[config.mk]
export PLATFORM = asap7
export DESIGN_NAME = vga_plot_receiver
export DESIGN_NICKNAME = d
export VERILOG_FILES = /design/src/rtl/vga_plot_receiver.sv
export SDC_FILE = /design/constraint.sdc
export NUM_CORES = 1
export LEC_CHECK = 0
export ABC_CLOCK_PERIOD_IN_PS = 846
export BUFFER_PORTS_ARGS = -buffer_cell BUFx4_ASAP7_75t_R
export CAP_MARGIN = 20
export CORE_UTILIZATION = 36
export CORNER = BC
export CTS_BUF_LIST = BUFx4_ASAP7_75t_R BUFx8_ASAP7_75t_R BUFx16f_ASAP7_75t_R
export DETAILED_ROUTE_END_ITERATION = 10
export PLACE_DENSITY_LB_ADDON = 0.25
export SLEW_MARGIN = 5
export SYNTH_ARGS = -nofsm -noshare
export SYNTH_HDL_FRONTEND = slang
export SYNTH_SLANG_ARGS = --single-unit
[constraint.sdc]
# times in ps, capacitances in fF
create_clock -name clk -period 846 [get_ports clk]
set_clock_uncertainty 20 [all_clocks]
set_input_delay 42.3 -clock clk [delete_from_list [all_inputs] [get_ports clk]]
set_output_delay 42.3 -clock clk [all_outputs]
set_load 0.5 [all_outputs]
[src/rtl/vga_plot_receiver.sv]
// Plot-interface receiver: range-checks plots, converts (x, y) to a linear framebuffer
// address, queues {addr, colour} in a FIFO and drains it into a stallable write port.
module vga_plot_receiver #(
  parameter int DEPTH = 8,
  parameter int H_RES = 320,
  parameter int V_RES = 240
) (
  input  logic        clk,
  input  logic        rst,
  input  logic [8:0]  vga_x,
  input  logic [7:0]  vga_y,
  input  logic [2:0]  vga_colour,
  input  logic        vga_plot,
  output logic        ready,
  output logic [16:0] fb_addr,
  output logic [2:0]  fb_data,
  output logic        fb_we,
  input  logic        fb_stall,
  output logic [7:0]  drop_count,
  output logic        overflow,
  output logic        idle
);

  localparam int AW = (DEPTH > 1) ? $clog2(DEPTH) : 1;
  localparam int CW = $clog2(DEPTH) + 1;
  localparam logic [CW-1:0] FULL  = CW'(DEPTH);
  localparam logic [9:0]    H_LIM = 10'(H_RES);
  localparam logic [8:0]    V_LIM = 9'(V_RES);

  logic [19:0]   r_mem [DEPTH];
  logic [AW-1:0] r_wr_ptr;
  logic [AW-1:0] r_rd_ptr;
  logic [CW-1:0] r_count;
  logic [7:0]    r_drop_count;
  logic          r_overflow;
  logic [16:0]   r_last_addr;
  logic [2:0]    r_last_data;

  logic [16:0] w_addr;
  logic        w_in_range;
  logic        w_ready;
  logic        w_empty;
  logic        w_push;
  logic        w_pop;
  logic [19:0] w_head;

  generate
    if (H_RES == 320) begin : g_addr_shift
      // 320 = 256 + 64, so the multiply collapses to two shifted adds.
      assign w_addr = ({9'b0, vga_y} << 8) + ({9'b0, vga_y} << 6) + {8'b0, vga_x};
    end else begin : g_addr_mult
      assign w_addr = 17'((32'(vga_y) * H_RES) + 32'(vga_x));
    end
  endgenerate

  assign w_in_range = ({1'b0, vga_x} < H_LIM) && ({1'b0, vga_y} < V_LIM);
  assign w_ready    = (r_count < FULL);
  assign w_empty    = (r_count == '0);
  assign w_push     = vga_plot && w_in_range && w_ready;
  assign w_pop      = !w_empty && !fb_stall;
  assign w_head     = r_mem[r_rd_ptr];

  // Storage has no reset: reads are only exposed while the entry is valid.
  always_ff @(posedge clk) begin
    if (!rst && w_push) begin
      r_mem[r_wr_ptr] <= {w_addr, vga_colour};
    end
  end

  always_ff @(posedge clk) begin
    if (rst) begin
      r_wr_ptr     <= '0;
      r_rd_ptr     <= '0;
      r_count      <= '0;
      r_drop_count <= '0;
      r_overflow   <= 1'b0;
      r_last_addr  <= '0;
      r_last_data  <= '0;
    end else begin
      if (w_push) begin
        r_wr_ptr <= r_wr_ptr + 1'b1;
      end
      if (w_pop) begin
        r_rd_ptr    <= r_rd_ptr + 1'b1;
        r_last_addr <= w_head[19:3];
        r_last_data <= w_head[2:0];
      end
      case ({w_push, w_pop})
        2'b10:   r_count <= r_count + 1'b1;
        2'b01:   r_count <= r_count - 1'b1;
        default: r_count <= r_count;
      endcase
      if (vga_plot && !w_in_range && (r_drop_count != 8'hFF)) begin
        r_drop_count <= r_drop_count + 1'b1;
      end
      if (vga_plot && w_in_range && !w_ready) begin
        r_overflow <= 1'b1;
      end
    end
  end

  // When empty, the port keeps showing the last written entry so it never glitches.
  assign fb_we      = !w_empty;
  assign fb_addr    = w_empty ? r_last_addr : w_head[19:3];
  assign fb_data    = w_empty ? r_last_data : w_head[2:0];
  assign ready      = w_ready;
  assign idle       = w_empty;
  assign drop_count = r_drop_count;
  assign overflow   = r_overflow;

endmodule
==> impl_metrics.json, run 1 <==
{
  "fill_cells": 2133,
  "critPathArrivalTime_ps": 406,
  "vias": 10590,
  "final_common_cell": "DFFHQNx1",
  "fp.dieW_microns": 22.81,
  "clockRootBuffer": "BUFx4",
  "diodes": 0,
  "worst-setup-path-type": "reg2out",
  "start_util_pct": 36.63,
  "place_hpwl_microns": 2073,
  "status": "completed",
  "grt_max_degree": 71,
  "ys_warn_count": 1,
  "clock.fmax_ghz": 2.135,
  "worstHoldPathType": "in2reg",
  "coreArea_sq_um": 425.5,
  "synthTopCellsByArea": "DFFHQNx1, NAND2x1, AO21x1",
  "ctsHtreeMaxLevel": 1,
  "ys_async_sr_fraction_pct": 0,
  "via_per_inst": 7.334,
  "synth-seq-cells": 202,
  "cts_inserted_buffers": 24,
  "dp_slack_ps": 331.3,
  "p_per_area_nw_per_um2": 8420,
  "slew_headroom_pct": 9.643,
  "die-area_sq_um": 520.2,
  "die_h_microns": 22.81,
  "multi_input_area_sq_um": 84.26,
  "synth_ff_type": "DFFHQNx1",
  "synth_top_area_share_pct": 37.79,
  "hold_start": "rst",
  "crit_path_start_kind": "register",
  "yosysTopAreaCell": "DFFHQNx1",
  "crit_path_end_kind": "output port",
  "hold_buffers": 32,
  "cp_max_fo": 50,
  "syn_area_sq_um": 155.9,
  "final_nets": 1302,
  "io_pins": 56,
  "clock_path_buffers": 3,
  "setup_violations": 0,
  "drive_gt1_share_pct": 35.37,
  "syn_nets": 1280,
  "worstReg2RegEnd": "r_last_addr[0]",
  "antenna_left": 0,
  "cts_tree": "done",
  "hold_viol": 0,
  "drv_slew": 0,
  "drc": 0,
  "ys_types": 36,
  "grt_overflow_total": 0,
  "endpoint": "fb_addr[0]",
  "critPathRequiredTime_ps": 784,
  "ir_drop_v": 0.003175,
  "postCtsSetupRepairBufs": 0,
  "clk_pin_slew_ps": 13,
  "tns_ps": 0,
  "fin_ws_ps": 377.6,
  "grt_setup_unrepaired": "no",
  "yosysSeqAreaShare_pct": 37.79,
  "regArea_sq_um": 58.93,
  "mostFrequentLayoutCells": "DFFHQNx1, NAND2x1, AO21x1, INVx1, OA211x2",
  "wl_per_cell_microns": 2.293,
  "grt_first_pass_wirelength_microns": 5087,
  "clock_latency_ps": 73,
  "grt_usage_pct": 7.500,
  "rows": 76,
  "grt_pass1_vias": 9454,
  "drtPass1Iterations": 4,
  "finalCritPeriodShare_pct": 55.37,
  "tightest_slew_ps": 289.1,
  "clock_sinks": 202,
  "ctsResizeCount": 0,
  "power.leakage_nw": 112.5,
  "io_buffers": 55,
  "post-route-min-period_ps": 468.4,
  "syn-instance-count": 1252,
  "r2r.worst_path.cells": 5,
  "maxCapViolCount": 0,
  "wl_microns": 3311,
  "avgSynthCellArea_sq_um": 0.1245,
  "gp_congestion": 0.5343,
  "r2r_setup_slack_ps": 499,
  "area_delta_synth_final_pct": 7.969,
  "drtIter0Drc": 266
}
[registers in the layout, summed over array words and instances, names as in the netlist, named ones only]
name	cells
r_mem	160
drop_count	8
r_rd_ptr	3
r_wr_ptr	3
r_last_addr	17
r_last_data	3
r_count	4
overflow	1
[worst min-delay path by stage]
stage | to | cells past startpoint | slack (ps)
floorplan | overflow | 1 | 15
global placement | overflow | 1 | 16
detailed placement | overflow | 1 | 16
CTS | r_mem[0][8] | 4 | 0.4
global route | r_mem[2][5] | 4 | 0.3
finish | r_count[3] | 5 | 4
[report_power, final]
part / total (mW) / internal (mW) / switching [mW]
combinational: 0.543 / 0.314 / 0.230
sequential: 0.532 / 0.474 / 0.0584
clock: 0.341 / 0.209 / 0.132
total: 1.42 / 0.996 / 0.420
[cells in the mapped netlist, types with 3 or more instances]
library cell  number
OA21x2            78
NOR3x1             3
FAx1               4
AND3x1            28
BUFx2             89
NAND2x1          151
OR4x1              8
AOI21x1            7
AOI22x1            6
AND2x2            77
INVx1            115
XOR2x2             8
OR2x2             18
OR3x1             47
AOI221x1           8
OA31x2            16
AND4x1            12
OA211x2           96
XNOR2x2           11
DFFHQNx1         202
BUFx3              7
OR5x1              4
OR3x2              5
NOR2x1            78
AO21x1           147
MAJx2              4
BUFx6f             4
OAI21x1            8
[per-layer routing]
metal | vias to the layer above | wire, microns | global-route usage [%]
M1 | 4255 | - | -
M2 | 5898 | 1441 | 18.11
M3 | 372 | 1629 | 15.60
M4 | 66 | 181 | 1.478
M5 | 0 | 58 | 1.045
M6 | 0 | 0 | 0
M7 | - | 0 | 0
[cell families after synthesis]
| family | synth area share [%] |
|---|---|
| simple gates | 24.96 |
| compound gates | 26.16 |
| buf+inv | 8.156 |
| flops | 37.79 |
| xor+xnor | 2.067 |
| fa+ha+maj | 0.8605 |
[through the flow]
step	total power [mW]	hold slack [ps]	instance area [sq um]	instances	utilization, %
after floorplan	0.9729	15.29	155.9	1252	-
after global placement	1.085	16.12	158.7	1364	37.30
after detailed placement	1.086	16.49	158.7	1364	37.30
after CTS	1.424	0.3673	168.0	1440	39.48
after global routing	1.465	0.2897	168.3	1444	39.55
final	1.417	3.780	168.3	1444	39.55
[critical path: stages, from the launching register on]
cell      delay [ps]
DFFHQNx2          91
INVx1             81
OA211x2           61
AO21x1            17
OA21x2            20
AO21x1            16
BUFx4             18
[cell type report]
type	count	area share (%)
Clock buffer	44	4.141
Timing Repair Buffer	96	5.155
Tap cell	152	2.634
Inverter	115	2.989
Sequential cell	202	35.02
Multi-Input combinational cell	835	50.06
(Power assumes the default switching activity.)
==> inputs of run 2 (changes only) <==
- ABC_AREA: not set -> 1
- ABC_CLOCK_PERIOD_IN_PS: 846 -> 445
- clock period: 846 -> 445 ps (I/O delays scaled with it)
==> run 2 against run 1 <==
Compared with the run above:
- the flow now finishes with violations (hold timing)
- critical endpoint is now fb_addr[15]
- critical path type unchanged
- power grew 76%
- count of clock-buffer cells in the layout shrank 5
- first-iteration DRC count shrank 42%
- hold slack lost 3.8 ps
==> impl_metrics.json, run 2 <==
{
  "coreArea_sq_um": 413.3,
  "dp_slack_ps": 136.7,
  "die-area_sq_um": 503.7,
  "clk_pin_slew_ps": 12,
  "synth_top_area_share_pct": 39.15,
  "clock.fmax_ghz": 2.696,
  "tns_ps": 0,
  "area_delta_synth_final_pct": 10.58,
  "worst-setup-path-type": "reg2out",
  "clock_latency_ps": 70,
  "yosysSeqAreaShare_pct": 39.15,
  "synth.most_common_cell": "AO21x1",
  "whs_path_depth": 7,
  "post-route-min-period_ps": 370.9,
  "synth-seq-cells": 202,
  "io_pins": 56,
  "rr_startpoint": "r_count[0]",
  "ys_async_sr_fraction_pct": 0,
  "grt_pass1_vias": 9493,
  "fp.dieW_microns": 22.44,
  "drv_slew": 0,
  "crit_path_end_kind": "output port",
  "yosysTopAreaCell": "DFFHQNx1",
  "gp_congestion": 0.5353,
  "ctsResizeCount": 0,
  "drtIter0Drc": 154,
  "critPathBufInv": 4,
  "ys_types": 28,
  "io_buffers": 55,
  "postCtsSetupRepairBufs": 0,
  "synth_ff_type": "DFFHQNx1",
  "worstReg2RegEnd": "r_last_addr[8]",
  "fill_cells": 2004,
  "fin_ws_ps": 74.10,
  "wl_microns": 3228,
  "setup_violations": 0,
  "worstHoldPathType": "in2reg",
  "antenna_left": 0,
  "vias": 10270,
  "worstPathCellList": "BUFx3, INVx1, BUFx3, AO21x1, AO21x1, AO21x1, AND2x2, AOI21x1, BUFx4",
  "clockRootBuffer": "BUFx4",
  "die_h_microns": 22.44,
  "place_hpwl_microns": 2062,
  "fin_area_sq_um": 166.4,
  "final_core_util_pct": 40.25,
  "synth_common_cells": "AO21x1, DFFHQNx1, NAND2x1",
  "cp_top_family": "buffers and inverters",
  "hold_slack_ps": -0.04216,
  "r2r.worst_path.cells": 8,
  "r2r_setup_slack_ps": 136,
  "drc": 0,
  "syn_nets": 1210,
  "avgSynthCellArea_sq_um": 0.1273,
  "grt_first_pass_wirelength_microns": 5075,
  "finalCritPeriodShare_pct": 83.35,
  "fin_total_pwr_mw": 2.494,
  "status": "finished, violations left",
  "hold_viol": 1,
  "crit_slowest_cell": "BUFx3",
  "grt_overflow_total": 0,
  "crit_top_cell": "AO21x1",
  "tightest_slew_ps": 187.1,
  "maxCapViolCount": 0,
  "drive_gt1_share_pct": 28.28,
  "wl_per_cell_microns": 2.257,
  "ys_warn_count": 1,
  "mostFrequentLayoutCells": "AO21x1, DFFHQNx1, NAND2x1, AOI21x1, INVx1",
  "syn_area_sq_um": 150.5,
  "drtPass1Iterations": 4,
  "cp_num_cells": 9,
  "syn-instance-count": 1182,
  "diodes": 0,
  "critPathArrivalTime_ps": 329,
  "critPathRequiredTime_ps": 403,
  "ctsHtreeMaxLevel": 1,
  "clock_path_buffers": 3,
  "endpoint": "fb_addr[15]",
  "grt_usage_pct": 7.710,
  "regMostFlops": "r_mem",
  "grt_setup_unrepaired": "no",
  "multi_input_area_sq_um": 81.05,
  "violations": "hold timing",
  "dpl_cell_area_sq_um": 155.6,
  "grt_max_degree": 81,
  "largest_reg_flops": 160,
  "dp_cells": 1323,
  "cts_inserted_buffers": 25,
  "crit_path_start_kind": "register",
  "clock_sinks": 202,
  "stdcell_count": 1430,
  "ir_drop_v": 0.005724,
  "via_per_inst": 7.185,
  "final_nets": 1292,
  "slew_headroom_pct": 41.54,
  "worst_path_largest_cell_delay_ps": 43,
  "cts_tree": "done",
  "synthTopCellsByArea": "DFFHQNx1, AO21x1, NAND2x1",
  "start_util_pct": 36.40,
  "cp_max_fo": 41,
  "rows": 75,
  "regArea_sq_um": 58.92,
  "final_common_cell": "AO21x1",
  "power.leakage_nw": 110.5,
  "p_per_area_nw_per_um2": 14990
}
-- run 2: changes by cell type after synthesis, moves of 10 or more --
cell	change
OR2x2	-17
NAND2x1	-10
AO21x1	+148
OA21x2	-11
OA31x2	-16
INVx1	-43
AND2x2	-35
AND4x1	-11
AOI21x1	+90
OA211x2	-95
NAND2x2	+33
OAI21x1	+43
OR3x1	-47
NOR2x1	-55
-- run 2: cell families after synthesis --
logic type / after synthesis / synth area share (%)
compound gates: 511 / 33.25
xor+xnor: 21 / 2.239
fa+ha+maj: 4 / 0.5427
buf+inv: 164 / 6.977
flops: 202 / 39.15
simple gates: 280 / 17.84
-- run 2: power by group --
group | internal [mW] | total, mW | switching (mW)
clock network | 0.334 | 0.581 | 0.247
logic | 0.486 | 0.972 | 0.486
registers | 0.878 | 0.942 | 0.0632
-- run 2: how the worst min path moves through the flow --
stage                      from             to  slack [ps]
finish                 vga_x[7]  drop_count[0]       -0.04
global route           fb_stall     r_count[3]         0.6
floorplan              fb_stall     r_count[3]          17
CTS                    vga_x[7]  drop_count[0]         0.1
detailed placement  r_mem[7][7]    r_mem[7][7]          22
global placement    r_mem[7][7]    r_mem[7][7]          22
-- run 2: cell type report --
| class | instances | area share, % |
|---|---|---|
| multi-input combinational | 816 | 48.72 |
| sequential | 202 | 35.41 |
| tap | 150 | 2.629 |
| clock buffer | 39 | 3.532 |
| clock inverter | 4 | 0.1402 |
| inverter | 74 | 1.989 |
| timing repair buffer | 145 | 7.580 |
-- run 2: metal layers --
metal	share of wire (%)	track usage [%]	up-vias	routed length [microns]
M2	45	19.91	5732	1451
M3	46	14.91	378	1495
M5	2.1	1.324	0	68
M6	0	0	0	0
M4	6.6	1.406	61	214
M7	0	0	-	0
M1	-	-	4103	-
-- run 2: worst reg2reg max path, delay by kind of cell, from the launching register on --
family | cells | stage delay [ps]
AOI/OAI and AO/OA | 2 | 44
DFF | 1 | 40
and+or+nand+nor | 3 | 106
buffers and inverters | 3 | 86
-- run 2: timing repair --
item | 4_1_cts | 5_1_grt
hold endpoints to repair | 136 | 0
endpoints found under the setup margin | 0 | 0
hold buffers | 64 | 0
==> inputs of run 3 (changes only) <==
- ABC_CLOCK_PERIOD_IN_PS: 445 -> 329
- clock period: 445 -> 329 ps (I/O delays scaled with it)
==> run 3 against run 2 <==
Compared with the run above:
- the flow now finishes without violations
- flip-flop and latch count did not move
- hold slack improved by 0.54 ps
- register-to-register slack got worse by 100 ps
- core utilization rose by 0.78 points
- final cell count rose by 2.0%
- critical path type unchanged
==> impl_metrics.json, run 3 (synthesized netlist as in run 2, its figures left out) <==
{
  "status": "completed",
  "cts_tree": "done",
  "critPathBufInv": 3,
  "tns_ps": 0,
  "wl_per_cell_microns": 2.327,
  "clockRootBuffer": "BUFx4",
  "mostFrequentLayoutCells": "AO21x1, DFFHQNx1, NAND2x1, AOI21x1, BUFx2",
  "drc": 0,
  "tightest_slew_ps": 140.4,
  "power.leakage_nw": 114.0,
  "diodes": 0,
  "worstHoldPathType": "in2reg",
  "die-area_sq_um": 503.7,
  "worstHoldEndpoint": "drop_count[0]",
  "ir_drop_v": 0.006976,
  "cp_max_fo": 29,
  "critPathRequiredTime_ps": 293,
  "crit_top_cell": "AO21x1",
  "fin_total_pwr_mw": 3.442,
  "p_per_area_nw_per_um2": 20300,
  "r2r.worst_path.cells": 9,
  "drive_gt1_share_pct": 29.89,
  "crit_slowest_cell": "DFFHQNx2",
  "final_common_cell": "AO21x1",
  "ctsHtreeMaxLevel": 1,
  "drtIter0Drc": 103,
  "die_h_microns": 22.44,
  "whs_path_depth": 7,
  "m2_usage_pct": 20.00,
  "stdcell_count": 1458,
  "post-route-min-period_ps": 318.4,
  "worstReg2RegEnd": "r_mem[1][5]",
  "rows": 75,
  "grt_overflow_total": 0,
  "start_util_pct": 36.40,
  "worst_path_largest_cell_delay_ps": 54,
  "regMostFlops": "r_mem",
  "io_buffers": 55,
  "gr-max-usage-layer": "M2",
  "fp.dieW_microns": 22.44,
  "worstPathCellList": "INVx5, BUFx6f, AO21x1, AO21x1, AO21x1, AND2x2, AOI21x1, BUFx4",
  "grt_pass1_vias": 9543,
  "vias": 10630,
  "wl_microns": 3393,
  "coreArea_sq_um": 413.3,
  "clock_sinks": 202,
  "dp_cells": 1334,
  "place_hpwl_microns": 2116,
  "clock_latency_ps": 71,
  "globalRoutem4Util_pct": 1.575,
  "via_per_inst": 7.291,
  "slew_headroom_pct": 56.11,
  "io_pins": 56,
  "grt_first_pass_wirelength_microns": 5161,
  "finalCritPeriodShare_pct": 96.77,
  "cp_top_family": "compound AO/OA/AOI/OAI gates",
  "critPathArrivalTime_ps": 282,
  "drv_slew": 0,
  "clk_pin_slew_ps": 12,
  "crit_path_end_kind": "output port",
  "m3_usage_pct": 15.33,
  "largest_reg_flops": 160,
  "crit_path_start_kind": "register",
  "worst-setup-path-type": "reg2out",
  "hold_start": "vga_plot",
  "hold_viol": 0,
  "setup_violations": 0,
  "final_nets": 1319,
  "clock.fmax_ghz": 3.141,
  "cts_inserted_buffers": 24,
  "drtPass1Iterations": 3,
  "grt_max_degree": 81,
  "grt_usage_pct": 7.853,
  "clock_path_buffers": 3,
  "area_delta_synth_final_pct": 12.71,
  "gp_congestion": 0.5355,
  "antenna_left": 0,
  "maxCapViolCount": 0,
  "r2r_setup_slack_ps": 35,
  "rr_startpoint": "r_count[3]"
}
==> run 3: stage by stage <==
step                util [%]  area [sq um]  hold WS (ps)  setup slack, ps
CTS                    40.83         168.8        0.9865           0.2257
global route           41.03         169.6        0.4514          -0.7883
finish                 41.03         169.6        0.4956            10.62
global placement       37.92         156.7         21.57            41.26
detailed placement     37.92         156.7         21.86            37.58
floorplan                  -         150.5         11.34            80.70
==> run 3: worst reg2reg max path, stage delays in order (launching register included) <==
cell	delay, ps
DFFHQNx2	61
NAND2x2	35
NOR2x2	24
NAND2x2	36
NOR2x2	13
BUFx3	35
NAND2x2	29
BUFx2	17
NAND2x2	6
BUFx2	13
==> run 3: worst max path at each step <==
| stage | start | end | slack (ps) | cells past startpoint |
|---|---|---|---|---|
| 2_1_floorplan | vga_y[0] | r_mem[5][19] | 81 | 10 |
| 3_3_place_gp | vga_y[4] | r_mem[1][3] | 41 | 11 |
| 3_5_place_dp | vga_y[4] | r_mem[1][3] | 38 | 11 |
| 4_1_cts | register | fb_addr[15] | 0.2 | 8 |
| 5_1_grt | register | fb_addr[9] | -0.8 | 8 |
| 6_report | register | fb_addr[9] | 11 | 8 |
==> run 3: cell type report <==
type	instances	area (sq um)
fillers	2042	243.8
clock buffers	41	6.299
clock inverters	2	0.1166
well taps	150	4.374
repair inverters	1	0.05832
multi-input cells	816	81.11
flip-flops and latches	202	58.93
inverters	74	3.353
repair buffers	172	15.34
==> run 3: timing repair <==
action | CTS | global route
setup endpoints to repair | 0 | 16
endpoints found under the hold margin | 163 | 0
hold buffers | 77 | 0
gates resized for setup | 0 | 11
setup buffers | 0 | 2
==> run 3: routing by layer <==
metal	up-vias	share of wire [%]	wire [microns]
M5	0	2.2	75
M4	65	7.4	250
M3	463	46	1574
M1	4159	-	-
M7	-	0	0
M2	5944	44	1493
M6	0	0	0
==> run 3: power by group <==
part	leakage [nW]	internal [mW]	total [mW]	switching (mW)
Sequential	28.7	1.19	1.28	0.0895
Clock	5.39	0.483	0.816	0.333
Combinational	80.0	0.684	1.35	0.664
Total	114	2.36	3.44	1.09
